### config.mk
export PLATFORM = ihp-sg13g2
export DESIGN_NAME = iq_fetch_ctrl
export DESIGN_NICKNAME = d
export VERILOG_FILES = /design/src/rtl/iq_fetch_ctrl.sv
export SDC_FILE = /design/constraint.sdc
export NUM_CORES = 1
export LEC_CHECK = 0
export ABC_AREA = 0
export BUFFER_PORTS_ARGS = -buffer_cell sg13g2_buf_1
export CAP_MARGIN = 20
export CORE_MARGIN = 17
export CORE_UTILIZATION = 42
export CTS_BUF_LIST = sg13g2_buf_16
export DETAILED_ROUTE_END_ITERATION = 8
export PLACE_DENSITY_LB_ADDON = 0.12
export SYNTH_ARGS = -nofsm -noshare
export SYNTH_HDL_FRONTEND = slang
export SYNTH_SLANG_ARGS = --single-unit
### constraint.sdc
create_clock -name clk -period 3 [get_ports clk]
set_input_delay 0.15 -clock clk [delete_from_list [all_inputs] [get_ports clk]]
set_output_delay 0.15 -clock clk [all_outputs]
set_load 0.01 [all_outputs]
### src/rtl/iq_fetch_ctrl.sv
// iq_fetch_ctrl: fetch sequencer for the ID-stage instruction queue.
// Owns the fetch PC and issues aligned 16-byte fetch requests. It tracks
// in-flight requests against free queue slots and discards stale responses
// after a flush or a predicted-taken redirect.
// Optional build macro: FETCH_CTRL_PERF_EN adds the stall-cycle and
// dropped-response saturating counters.
module iq_fetch_ctrl #(
  parameter int          IQ_DEPTH     = 16,
  parameter int          MAX_INFLIGHT = 2,
  parameter logic [31:0] RESET_PC     = 32'hBFC0_0000
) (
  input  logic                         clk,
  input  logic                         rst,
  input  logic                         flush_i,
  input  logic [31:0]                  flush_pc_i,
  output logic                         req_valid_o,
  input  logic                         req_ready_i,
  output logic [31:0]                  req_pc_o,
  input  logic                         rsp_valid_i,
  input  logic [2:0]                   rsp_num_i,
  input  logic                         rsp_redirect_i,
  input  logic [31:0]                  rsp_target_i,
  input  logic [$clog2(IQ_DEPTH):0]    iq_count_i,
  output logic                         iq_wr_valid_o,
  output logic [2:0]                   iq_wr_num_o,
  output logic [1:0]                   inflight_o,
  output logic [1:0]                   state_o
`ifdef FETCH_CTRL_PERF_EN
  ,
  output logic [31:0]                  perf_stall_cyc_o,
  output logic [31:0]                  perf_drop_rsp_o
`endif
);

  localparam logic [1:0] ST_RUN   = 2'd0;
  localparam logic [1:0] ST_STALL = 2'd1;
  localparam logic [1:0] ST_DRAIN = 2'd2;

  // Credit sum width leaves headroom so the sum can never wrap.
  localparam int SW = $clog2(IQ_DEPTH) + 3;

  logic [31:0]   pc_reg, pc_next;
  logic [1:0]    state_reg, state_next;
  logic [1:0]    inflight_reg, inflight_next;
  logic [1:0]    drop_cnt_reg, drop_next;
  logic [SW-1:0] credit_sum;
  logic          space_ok;
  logic          cap_ok;
  logic          req_fire;
  logic          rsp_drop;
  logic          redirect;
  logic [31:0]   pc_seq;

  // Credit check: always reserve a full 4 slots per outstanding request.
  always_comb begin
    credit_sum = SW'(iq_count_i) + SW'({inflight_reg, 2'b00}) + SW'(4);
    space_ok   = (credit_sum <= SW'(IQ_DEPTH));
    cap_ok     = (inflight_reg < 2'(MAX_INFLIGHT));
  end

  // Request, queue-write and event decode; everything is gated while in reset.
  always_comb begin
    req_valid_o   = rst && (state_reg == ST_RUN) && space_ok && cap_ok && !flush_i;
    req_pc_o      = pc_reg;
    req_fire      = req_valid_o && req_ready_i;
    rsp_drop      = rsp_valid_i && (drop_cnt_reg != 2'd0);
    iq_wr_valid_o = rst && rsp_valid_i && (drop_cnt_reg == 2'd0) && !flush_i;
    iq_wr_num_o   = iq_wr_valid_o ? rsp_num_i : 3'd0;
    redirect      = iq_wr_valid_o && rsp_redirect_i;
    pc_seq        = {pc_reg[31:4] + 28'd1, 4'b0000};
    inflight_next = inflight_reg + {1'b0, req_fire} - {1'b0, rsp_valid_i};
  end

  // Next PC, drop count and FSM state; flush outranks redirect, which outranks sequential flow.
  always_comb begin
    pc_next    = pc_reg;
    state_next = state_reg;
    drop_next  = drop_cnt_reg;
    if (rsp_drop) drop_next = drop_cnt_reg - 2'd1;
    if (req_fire) pc_next = pc_seq;
    case (state_reg)
      ST_RUN:   if (!space_ok) state_next = ST_STALL;
      ST_STALL: if (space_ok) state_next = ST_RUN;
      ST_DRAIN: if (drop_next == 2'd0) state_next = ST_RUN;
      default:  state_next = ST_RUN;
    endcase
    if (flush_i) begin
      pc_next    = flush_pc_i;
      drop_next  = inflight_next;
      state_next = (inflight_next != 2'd0) ? ST_DRAIN : ST_RUN;
    end else if (redirect) begin
      pc_next    = rsp_target_i;
      drop_next  = inflight_next;
      state_next = (inflight_next != 2'd0) ? ST_DRAIN : ST_RUN;
    end
  end

  // State registers; reset abandons any outstanding requests outright.
  always_ff @(posedge clk) begin
    if (!rst) begin
      pc_reg       <= RESET_PC;
      state_reg    <= ST_RUN;
      inflight_reg <= 2'd0;
      drop_cnt_reg <= 2'd0;
    end else begin
      pc_reg       <= pc_next;
      state_reg    <= state_next;
      inflight_reg <= inflight_next;
      drop_cnt_reg <= drop_next;
    end
  end

  assign inflight_o = inflight_reg;
  assign state_o    = state_reg;

`ifdef FETCH_CTRL_PERF_EN
  logic [31:0] stall_cyc_reg;
  logic [31:0] drop_rsp_reg;

  // Saturating counters for STALL cycles and discarded responses.
  always_ff @(posedge clk) begin
    if (!rst) begin
      stall_cyc_reg <= 32'd0;
      drop_rsp_reg  <= 32'd0;
    end else begin
      if ((state_reg == ST_STALL) && (stall_cyc_reg != 32'hFFFF_FFFF))
        stall_cyc_reg <= stall_cyc_reg + 32'd1;
      if (rsp_drop && (drop_rsp_reg != 32'hFFFF_FFFF))
        drop_rsp_reg <= drop_rsp_reg + 32'd1;
    end
  end

  assign perf_stall_cyc_o = stall_cyc_reg;
  assign perf_drop_rsp_o  = drop_rsp_reg;
`endif

endmodule

* Yosys cells after proc, flatten, opt, wreduce, memory -nomap -nowiden
Index checks and enable logic that the tools add are counted.
** Word-level totals
- Input port bits :: 78
- Output and inout port bits :: 41
- Register bits after elaboration :: 38
- Word-level logic and storage cells :: 49
** Operators by class
- Reduce and logical (&&, ||, !) cells :: 18
- Add/subtract/negate cells :: 6
- Equality and inequality tests :: 5
- Mux-type cells :: 14
- Order comparisons :: 2
** Operators with widths (number)
- 32-bit two-way mux :: 3
- 28-bit by 1-bit adder with 28-bit output (second input constant) :: 1
- 2-bit two-way mux :: 9
- 4-bit inequality test (second input constant) :: 3
- 1-bit logical AND :: 10
- 6-bit by 3-bit adder with 7-bit output (second input constant) :: 1
- 7-bit by 5-bit <= comparator with 1-bit output (second input constant) :: 1
- 5-bit by 4-bit adder with 6-bit output :: 1
- 2-bit zero test :: 3
- 2-bit one-hot mux with 3 select lines :: 1
- 2-bit nonzero test :: 2
- 3-bit two-way mux :: 1
- 3-bit AND reduction :: 1
- 3-bit nonzero test :: 1
- 2-bit by 1-bit adder with 2-bit output :: 1
- 2-bit by 1-bit == test with 1-bit output (second input constant) :: 1
- 2-bit == test (second input constant) :: 1
- 2-bit < comparator (second input constant) :: 1
- 2-bit by 1-bit subtractor with 2-bit output :: 1
- 2-bit by 1-bit subtractor with 2-bit output (second input constant) :: 1
- 1-bit zero test :: 1

* Longest topological paths before layout
Gate-level depths: netlist of run 1.
- Depth in word-level cells :: 13
- Mapped depth :: 8
- Mapped depth without buffers :: 6

* Worst setup path after synthesis of run 1
OpenSTA, ideal clock, no wires.
- Kind :: register -> register
- From :: register pc_reg[5] (netlist: req_pc_o[5])
- To :: register pc_reg[30] (netlist: req_pc_o[30])
- Arrival time :: 1505 ps
- Data required time :: 2871 ps
- Path slack :: 1366 ps
- Setup time :: 129 ps
- Stages on the path, launching flop included :: 7
- Path buffers :: 0
- Path through :: dfrbpq_1 -> nand4_1 -> nor4_2 -> nand4_1 -> mux2_1 -> a221oi_1 -> a21oi_1
** On the way
- Cells in the longest elaborated chain, start to end :: 4
** RTL lines
- from (decl) :: RTL line 42 : logic [31:0] pc_reg, pc_next;
- from (signal assigned) :: RTL line 106 : pc_reg <= pc_next;
- 28-bit by 1-bit adder with 28-bit output :: RTL line 70 : pc_seq = {pc_reg[31:4] + 28'd1, 4'b0000};
- 32-bit two-way mux :: RTL line 80 : if (req_fire) pc_next = pc_seq;
- 32-bit two-way mux :: RTL line 91 : end else if (redirect) begin
- 32-bit two-way mux :: RTL line 87 : if (flush_i) begin
No other way between the ends. The select of a mux whose other input is x is not followed.
A chain may end at the register's enable or synchronous reset.

* Worst setup path after layout of run 1
- From :: input port flush_i
- To :: register pc_reg[11] (netlist: req_pc_o[11])
** On the way
- Cells in the longest elaborated chain, start to end :: 5
- Elaborated cells on any way between the ends :: 8
** RTL lines
- from (decl) :: RTL line 14 : input logic flush_i,
- 1-bit zero test :: RTL line 63, 67
- 1-bit logical AND :: RTL line 67 : iq_wr_valid_o = rst && rsp_valid_i && (drop_cnt_reg == 2'd0) && !flush_i;
- 1-bit logical AND :: RTL line 69 : redirect = iq_wr_valid_o && rsp_redirect_i;
- 32-bit two-way mux :: RTL line 91
- 32-bit two-way mux :: RTL line 87
Parallel ways exist; a longest one is shown, timed or not.

==> reports/summary.txt, run 1 <==
maximum level of the CTS H-tree = 3
dominant synthesized flop cell = dfrbpq_1
Reg2Reg Launch Point = inflight_o[1]$_SDFF_PN0_
first-pass detailed-route iteration total = 5
routed length on Metal3 = 5940 um
type of the worst min-delay path = input port to flip-flop
worst-path cell chain = buf_1, nand2b_1, or4_1, nor3_1, nand2b_1, buf_1, buf_1, o21ai_1, a21oi_1
fraction of synthesized cell area taken by the top area cell type = 38.1%
kind of cell with the highest combined delay on the critical path = simple AND/OR/NAND/NOR gates
Post-route DRC = 0
Setup CP Type = input port to flip-flop
part of the Yosys area used for sequential elements = 38.1%
setup_tns = 0 ns
Min Hold Slack = 0.181 ns
total number of vias = 3,178
maximum buffer depth of the clock tree = 2
overall routed net length = 13,500 um
number of clock sinks = 38
clock tree from TritonCTS = done
terminus of the critical flop-to-flop path = req_pc_o[11]$_SDFFE_PN0P_
die width = 142 um
count of buffers inserted at the top-level ports = 118
count of yosys warnings during synthesis = 1
GRT Overall Usage = 9.31%
Metal4 wirelength from detailed routing = 379 um
row cnt = 28
Max rail drop VDD = 2.71 mV
clock insertion delay at the later pin of the skew report = 0.16 ns
destination of the critical timing path = req_pc_o[11]$_SDFFE_PN0P_
initial antenna violation count = 0
top cells by count, synth = a21oi_1, o21ai_1, dfrbpq_1
final max-slew violation count = 0
number of max-cap violations = 0
CTS clock-pin slew for the worst setup and hold paths = 0.02 ns
Setup Fix Bufs, Post-CTS = 0
Die Ht = 142 um
run status = complete, no violations
cts repair resizes = 0
growth of design area from synthesis to finish = 33.5%
Synth Cell Area = 0.00489 mm^2
total of fill cells in the finished design = 685
cell taking the most area after synthesis = dfrbpq_1
maximum fanout along the worst path = 8
WP depth = 9
diode insertion count for antenna repair = 0
count of placed standard cells in the final layout, fillers left out = 542
hold bufs inserted after CTS = 0
number of placed I/O pins = 119
Placement Cell Area = 0.00611 mm^2
Hold Vio Cnt, Final = 0
Non-Filler Cell Area, Final = 0.00653 mm^2
startpoint of the most critical setup path = flush_i
global route total overflow = 0
Netlist cell types = 28
layout cell share with drive strength beyond 1 = 2.21%
max reg flops = 32
leading post-synthesis cells by cell area = dfrbpq_1, a21oi_1, o21ai_1
nets = 620
clock tree root driver cell = buf_16
portion of the clock cycle consumed by the worst path in the final layout = 59.3%
count leader, synth = a21oi_1
placeable core area = 0.0114 mm^2
first-pass GRT wire length = 21,300 um
First DRT Iteration DRCs = 189
capturing element type of the critical path = flip-flop
Worst R2R Setup Slack = 1.26 ns
Arrival @ worst endpoint = 1.82 ns
Rel. slew slack = 86.4%
leakage power = 327 nW
unrepaired setup endpoints after global routing = no
vias in the first global route = 3,261
worst endpoint required time = 3.04 ns
antenna-violating nets left = 0
Crit path top cell by count = buf_1
post-route clock skew = 0.00258 ns
full die area = 0.0201 mm^2
CP max stage delay = 0.27 ns
Starting Density = 43.0%
Worst Tran Pin Value = 0.340 ns
average wire length per cell after detail routing = 24.9 um
depth of the most critical reg-to-reg path = 8
via count normalized by instance count = 5.86
Power Dens Cells = 240 mW/mm^2
number of cells in the design after placement = 531
max-fanout violation count = 0
startpoint type of the worst setup path = input port
mean instance size in the synthesized netlist = 13.5 um^2
upper clock frequency limit = 0.562 GHz
number of setup violations in the final report = 0
gate count after technology mapping = 363
HPWL after detailed placement = 10,900 um
Cells on Worst Hold Path = 3
maximum number of pins on one net before global-route repair = 9
minimum clock period after layout = 1.78 ns
number of synthesized register bits = 38
Buf/Inv on CP = 3
number of buffers inserted during clock tree synthesis = 9
Critical Path Slowest Stage Cell = nor3_1
Metal2 wire length = 7200 um
final weighted congestion in routability-driven placement = 0.512
number of tap instances = 0
power by group:
| part | internal (W) | switching (W) |
|---|---|---|
| Combinational | 0.0000804 | 0.000116 |
| Sequential | 0.000724 | 0.0000298 |
| Clock | 0.000437 | 0.000177 |
final cells by class:
type	instances	area (um^2)	share of cell area [%]
clock buffer	9	408	6.25
timing repair buffer	153	1110	17.0
multi-input combinational	281	2750	42.1
clock inverter	2	10.9	0.167
tie	38	276	4.22
inverter	21	114	1.75
sequential	38	1860	28.5
kinds of logic (layout without fill, tap and decap cells):
family / Yosys count / count (layout) / synth area share (%)
mux: 2 / 2 / 0.779
simple gates: 135 / 135 / 25.2
flops: 38 / 38 / 38.1
xor+xnor: 11 / 11 / 3.27
other cells: 1 / 38 / 0.148
compound gates: 133 / 133 / 27.0
buf+inv: 43 / 185 / 5.60
through the flow:
step,setup slack [ns],total power [W],util (%)
final,1.22,0.00156,57.4
after global placement,1.17,0.000950,53.7
after CTS,1.27,0.00157,57.4
after global routing,1.08,0.00162,57.4
after floorplan,1.37,0.000865,-
after detailed placement,1.09,0.000952,53.7
metal layers:
| metal | vias to the layer above | share of wire (%) | track usage [%] |
|---|---|---|---|
| Metal5 | - | 0 | 0 |
| Metal4 | 0 | 2.8 | 0 |
| Metal3 | 75 | 44 | 14.6 |
| Metal2 | 1437 | 53 | 23.6 |
| Metal1 | 1666 | - | - |
layout by cell type, fill, tap and decap left out:
cell type / n
xor2_1: 3
nand2b_1: 10
nor4_2: 2
tiehi: 38
nor4_1: 9
and2_1: 7
dfrbpq_1: 38
nor2_1: 25
and3_1: 2
or4_1: 3
xnor2_1: 8
inv_1: 23
nor3_1: 18
a221oi_1: 8
and4_1: 3
nand3_1: 12
a21oi_1: 56
buf_1: 153
a21o_1: 9
nand4_1: 7
mux2_1: 1
nand2_1: 26
mux2_2: 1
nor2b_1: 7
buf_16: 9
or2_1: 3
nand3b_1: 1
a22oi_1: 20
o21ai_1: 40
worst reg2reg max path, stage by stage, from the launching register on:
cell and delay [ns]:
dfrbpq_1 0.17, buf_1 0.13, or4_1 0.22, nor3_1 0.27, nand2b_1 0.26, buf_1 0.20
buf_1 0.20, o21ai_1 0.09, a21oi_1 0.07
worst min path at each step:
stage	startpoint	endpoint	slack, ns
3_3_place_gp	req_pc_o[1]$_SDFFE_PN0P_	req_pc_o[1]$_SDFFE_PN0P_	0.29
3_5_place_dp	state_o[1]$_SDFFE_PN0P_	state_o[0]$_SDFFE_PN0P_	0.29
2_1_floorplan	flush_pc_i[8]	req_pc_o[8]$_SDFFE_PN0P_	0.27
6_report	flush_pc_i[8]	req_pc_o[8]$_SDFFE_PN0P_	0.18
5_1_grt	flush_pc_i[8]	req_pc_o[8]$_SDFFE_PN0P_	0.18
4_1_cts	flush_pc_i[8]	req_pc_o[8]$_SDFFE_PN0P_	0.17
Power figures use the tool's default switching activity.
==> inputs of run 2 (changes only) <==
Clock period 3 ns to 1.8 ns, I/O delays scaled along.
==> reports/summary.txt, run 2 (synthesized netlist as in run 1, its figures left out) <==
initial antenna violation count = 0 (unchanged)
routed length on Metal3 = 5690 um (-4.2%)
number of max-cap violations = 0 (unchanged)
First DRT Iteration DRCs = 214 (+13%)
setup_tns = 0 ns (unchanged)
Metal4 wirelength from detailed routing = 655 um (+73%)
antenna-violating nets left = 0 (unchanged)
worst endpoint required time = 1.84 ns (-1.20 ns)
post-route clock skew = 0.00472 ns (+0.00214 ns)
first-pass GRT wire length = 20,600 um (-3.1%)
most frequent cells in the layout = buf_1, a21oi_1, o21ai_1, dfrbpq_1, tiehi
maximum number of pins on one net before global-route repair = 9 (unchanged)
minimum clock period after layout = 1.60 ns
Worst Tran Pin Value = 0.303 ns (-0.0372 ns)
most frequent standard cell in the layout excluding fill and tap cells = buf_1
final weighted congestion in routability-driven placement = 0.517 (+0.92%)
startpoint type of the worst setup path = flip-flop
placeable core area = 0.0114 mm^2 (unchanged)
Starting Density = 43.0% (unchanged)
Hold Vio Cnt, Final = 0 (unchanged)
first-pass detailed-route iteration total = 4 (-1)
via count normalized by instance count = 5.87 (+0.15%)
Power Dens Cells = 396 mW/mm^2 (+65%)
full die area = 0.0201 mm^2 (unchanged)
leakage power = 323 nW (-0.97%)
upper clock frequency limit = 0.623 GHz
max reg flops = 32 (unchanged)
highest metal layer with signal wires = Metal5
capturing element type of the critical path = flip-flop
maximum fanout along the worst path = 6 (-2)
hold bufs inserted after CTS = 0 (unchanged)
count of buffers inserted at the top-level ports = 118 (unchanged)
unrepaired setup endpoints after global routing = no
average wire length per cell after detail routing = 24.7 um (-1.1%)
HPWL after detailed placement = 11,000 um (+0.68%)
number of buffers inserted during clock tree synthesis = 9 (unchanged)
run status = complete, no violations
Metal2 wire length = 7170 um (-0.37%)
max-fanout violation count = 0 (unchanged)
least setup slack across all paths after layout = 0.195 ns (-1.03 ns)
type of the worst min-delay path = input port to flip-flop
Post-route DRC = 0 (unchanged)
row cnt = 28 (unchanged)
pre-CTS worst setup slack = 0.217 ns (-0.874 ns)
portion of the clock cycle consumed by the worst path in the final layout = 89.2%
maximum level of the CTS H-tree = 3 (unchanged)
GRT Overall Usage = 9.10% (-0.20 points)
Max rail drop VDD = 5.15 mV (+90%)
Setup CP Type = flip-flop to flip-flop
number of setup violations in the final report = 0 (unchanged)
number of tap instances = 0 (unchanged)
CTS clock-pin slew for the worst setup and hold paths = 0.02 ns (about the same)
cts repair resizes = 0 (unchanged)
growth of design area from synthesis to finish = 35.0%
number of clock sinks = 38 (unchanged)
global route total overflow = 0 (unchanged)
die width = 142 um (unchanged)
maximum buffer depth of the clock tree = 2 (unchanged)
Setup Fix Bufs, Post-CTS = 0 (unchanged)
diode insertion count for antenna repair = 0 (unchanged)
clock tree from TritonCTS = done
Die Ht = 142 um (unchanged)
number of placed I/O pins = 119 (unchanged)
clock tree root driver cell = buf_16
layout cell share with drive strength beyond 1 = 2.91% (+0.70 points)
final max-slew violation count = 0 (unchanged)
total number of vias = 3,224 (+1.4%)
vias in the first global route = 3,174 (-2.7%)
Arrival @ worst endpoint = 1.64 ns (-0.18 ns)
nets = 627 (+1.1%)
clock insertion delay at the later pin of the skew report = 0.16 ns (about the same)
overall routed net length = 13,500 um (+0.19%)
final core occ = 58.0% (+0.64 points)
Rel. slew slack = 87.9% (+1.5 points)
[run 2: cell count changes in the layout (fill, tap and decap cells not counted), sizes merged]
cell,previous run,this run
buf,162,169
[run 2: routing by layer]
metal | vias up | GRT usage, %
Metal1 | 1679 | -
Metal2 | 1434 | 24.5
Metal3 | 109 | 13.2
Metal4 | 2 | 0.0463
Metal5 | - | 0
[run 2: path summary, 6_finish.rpt]
check                            from                        end  slack [ns]  cells after the start
max          req_pc_o[6]$_SDFFE_PN0P_  req_pc_o[27]$_SDFFE_PN1P_        0.20                      6
min                     flush_pc_i[8]   req_pc_o[8]$_SDFFE_PN0P_        0.11                      3
max reg2reg  req_pc_o[6]$_SDFFE_PN0P_  req_pc_o[27]$_SDFFE_PN1P_        0.20                      6
min reg2reg  req_pc_o[1]$_SDFFE_PN0P_   req_pc_o[1]$_SDFFE_PN0P_        0.30                      2
[run 2: through the flow]
step	power (W)	hold WS (ns)	area [um^2]	instances
after global routing	0.00272	0.0989	6600	549
after global placement	0.00159	0.273	6180	538
after CTS	0.00263	0.0967	6600	549
after detailed placement	0.00159	0.275	6180	538
after floorplan	0.00144	0.207	5160	400
final	0.00261	0.112	6600	549
[run 2: report_power, final]
part,switching (W),internal [W]
clock network,0.000294,0.000728
registers,0.0000494,0.00121
logic,0.000194,0.000139
[run 2: layout make-up]
cell class,instances,area (um^2)
Timing Repair Buffer,160,1180
Multi-Input combinational cell,281,2750
Sequential cell,38,1860
Fill cell,691,4780
Clock inverter,2,10.9
Tie cell,38,276
Inverter,21,114
Clock buffer,9,408
[run 2: worst max-delay path, cell delays in order, from the launching register on]
cell and delay, ns:
dfrbpq_1 0.24, nand4_1 0.31, or4_1 0.35, nor4_1 0.27, nand3b_1 0.14, a21o_1 0.14, nand3_1 0.04
==> inputs of run 3 (changes only) <==
Settings changed: CORE_UTILIZATION 42 to 51.
Clock period 1.8 ns to 1.57 ns, I/O delays scaled along.
==> reports/summary.txt, run 3 (synthesized netlist as in run 1, its figures left out) <==
layout cell share with drive strength beyond 1 = 4.26% (+1.3 points)
worst-path cell chain = nand3_1, nor4_2, nand4_1, buf_1, nor3_1, o21ai_1, a22oi_1
capturing element type of the critical path = flip-flop
first-pass GRT wire length = 20,700 um (+0.59%)
first-pass detailed-route iteration total = 4 (unchanged)
post-route clock skew = 0.00212 ns (-0.00259 ns)
leakage power = 188 nW (-42%)
Post-route DRC = 0 (unchanged)
maximum number of pins on one net before global-route repair = 9 (unchanged)
Max rail drop VDD = 6.02 mV (+17%)
number of tap instances = 0 (unchanged)
overall routed net length = 13,500 um (-0.35%)
maximum fanout along the worst path = 6 (unchanged)
minimum clock period after layout = 1.45 ns (-0.150 ns)
count of placed standard cells in the final layout, fillers left out = 563 (+2.6%)
portion of the clock cycle consumed by the worst path in the final layout = 92.6% (+3.5 points)
number of placed I/O pins = 119 (unchanged)
die width = 132 um (-7.0%)
full die area = 0.0174 mm^2 (-14%)
share of power burned in the clock network = 39.5% (+0.3 points)
number of clock sinks = 38 (unchanged)
Die Ht = 132 um (-7.0%)
startpoint of the most critical setup path = req_pc_o[9]$_SDFFE_PN0P_
diode insertion count for antenna repair = 0 (unchanged)
Critical Path Slowest Stage Cell = dfrbpq_1
number of max-cap violations = 0 (unchanged)
count of buffers inserted at the top-level ports = 118 (unchanged)
depth of the most critical reg-to-reg path = 7 (+1)
clock tree root driver cell = buf_16
final weighted congestion in routability-driven placement = 0.549 (+6.3%)
number of cells in the design after placement = 546 (+1.5%)
initial antenna violation count = 0 (unchanged)
nets = 636 (+1.4%)
kind of cell with the highest combined delay on the critical path = simple AND/OR/NAND/NOR gates
number of buffers inserted during clock tree synthesis = 9 (unchanged)
vias in the first global route = 3,171 (-0.095%)
row cnt = 25 (-11%)
worst endpoint required time = 1.60 ns (-0.24 ns)
max-fanout violation count = 0 (unchanged)
net switching power = 0.000634 W (+18%)
CP max stage delay = 0.24 ns (-0.11 ns)
number of setup violations in the final report = 0 (unchanged)
destination of the critical timing path = req_pc_o[31]$_SDFFE_PN1P_
sequential fraction of design power = 47.6% (-0.5 points)
WP depth = 7 (+1)
switching fraction of total power = 20.9% (+0.33 points)
combinational power share = 12.9% (+0.2 points)
Hold Vio Cnt, Final = 0 (unchanged)
most frequent cells in the layout = buf_1, a21oi_1, o21ai_1, tiehi, dfrbpq_1
growth of design area from synthesis to finish = 38.1%
hold bufs inserted after CTS = 0 (unchanged)
upper clock frequency limit = 0.688 GHz (+10%)
GRT Overall Usage = 10.5% (+1.4 points)
post-layout total power = 0.00303 W (+16%)
HPWL after detailed placement = 10,800 um (-1.6%)
Setup CP Type = flip-flop to flip-flop
terminus of the critical flop-to-flop path = req_pc_o[31]$_SDFFE_PN1P_
global route total overflow = 0 (unchanged)
clock tree from TritonCTS = done
most frequent standard cell in the layout excluding fill and tap cells = buf_1
startpoint type of the worst setup path = flip-flop
Buf/Inv on CP = 1 (+1)
unrepaired setup endpoints after global routing = yes
Worst R2R Setup Slack = 0.12 ns (-0.08 ns)
clock insertion delay at the later pin of the skew report = 0.16 ns (about the same)
internal power = 0.00240 W (+16%)
type of the worst min-delay path = input port to flip-flop
maximum buffer depth of the clock tree = 2 (unchanged)
Starting Density = 53.1% (+10 points)
average wire length per cell after detail routing = 24.0 um (-2.8%)
CTS clock-pin slew for the worst setup and hold paths = 0.02 ns (about the same)
antenna-violating nets left = 0 (unchanged)
max reg flops = 32 (unchanged)
run status = complete, no violations
final max-slew violation count = 0 (unchanged)
placeable core area = 0.00921 mm^2 (-19%)
First DRT Iteration DRCs = 165 (-23%)
via count normalized by instance count = 5.73 (-2.5%)
maximum level of the CTS H-tree = 3 (unchanged)
Worst Tran Pin Value = 0.271 ns (-0.0317 ns)
Rel. slew slack = 89.2% (+1.3 points)
Arrival @ worst endpoint = 1.49 ns (-0.15 ns)
Reg2Reg Launch Point = req_pc_o[9]$_SDFFE_PN0P_
Power Dens Cells = 449 mW/mm^2 (+13%)
total number of vias = 3,225 (+0.031%)
==> run 3: cell types whose count changed in the layout (fill, tap and decap cells not counted), sizes merged <==
cell,previous run,this run
inv,23,28
buf,169,178
==> run 3: how the worst min path moves through the flow <==
stage | startpoint | end | cells after the start
2_1_floorplan | flush_pc_i[8] | req_pc_o[8]$_SDFFE_PN0P_ | 2
3_3_place_gp | flush_pc_i[8] | req_pc_o[8]$_SDFFE_PN0P_ | 3
3_5_place_dp | flush_pc_i[8] | req_pc_o[8]$_SDFFE_PN0P_ | 3
4_1_cts | flush_pc_i[8] | req_pc_o[8]$_SDFFE_PN0P_ | 3
5_1_grt | flush_pc_i[8] | req_pc_o[8]$_SDFFE_PN0P_ | 3
6_report | flush_pc_i[8] | req_pc_o[8]$_SDFFE_PN0P_ | 3
==> run 3: per-layer routing <==
layer / wire, um / global-route usage [%] / vias to the layer above
Metal5: 0 / 0 / -
Metal4: 621 / 0 / 0
Metal3: 6000 / 16.3 / 103
Metal2: 6880 / 27.1 / 1420
Metal1: - / - / 1702
==> run 3: per-stage QoR <==
stage / setup slack [ns] / cell area (um^2) / utilization [%] / setup TNS (ns) / hold WS, ns
final: 0.116 / 6750 / 73.3 / 0 / 0.103
after global placement: 0.172 / 6280 / 68.2 / 0 / 0.262
after CTS: 0.0918 / 6730 / 73.1 / 0 / 0.0944
after global routing: -0.00564 / 6750 / 73.3 / -0.00564 / 0.0995
after detailed placement: 0.118 / 6280 / 68.2 / 0 / 0.269
after floorplan: 0.0240 / 5170 / - / 0 / 0.195
==> run 3: tightest hold or removal path, stage by stage <==
cell,delay [ns]
buf_1,0.05
nand2_1,0.03
a221oi_1,0.06
==> run 3: what timing repair did <==
| action | 4_1_cts | 5_1_grt |
|---|---|---|
| setup buffers | 0 | 1 |
| resized for setup | 0 | 3 |
| endpoints found under the setup margin | 0 | 5 |
| hold endpoints to repair | 0 | 0 |
==> run 3: power by group through the flow <==
stage          sequential [W]  combinational, W  clock (W)
2_1_floorplan         0.00145          0.000202          0
4_1_cts               0.00144          0.000386    0.00120
6_report              0.00144          0.000390    0.00120
5_1_grt               0.00145          0.000434    0.00125
3_5_place_dp          0.00145          0.000382          0
3_3_place_gp          0.00145          0.000376          0
==> run 3: cell type report <==
type / count / area, um^2
Inverter: 21 / 114
Clock buffer: 9 / 408
Multi-Input combinational cell: 281 / 2760
Fill cell: 467 / 2450
Sequential cell: 38 / 1870
Tie cell: 38 / 276
Timing Repair Buffer: 169 / 1290
Clock inverter: 7 / 38.1
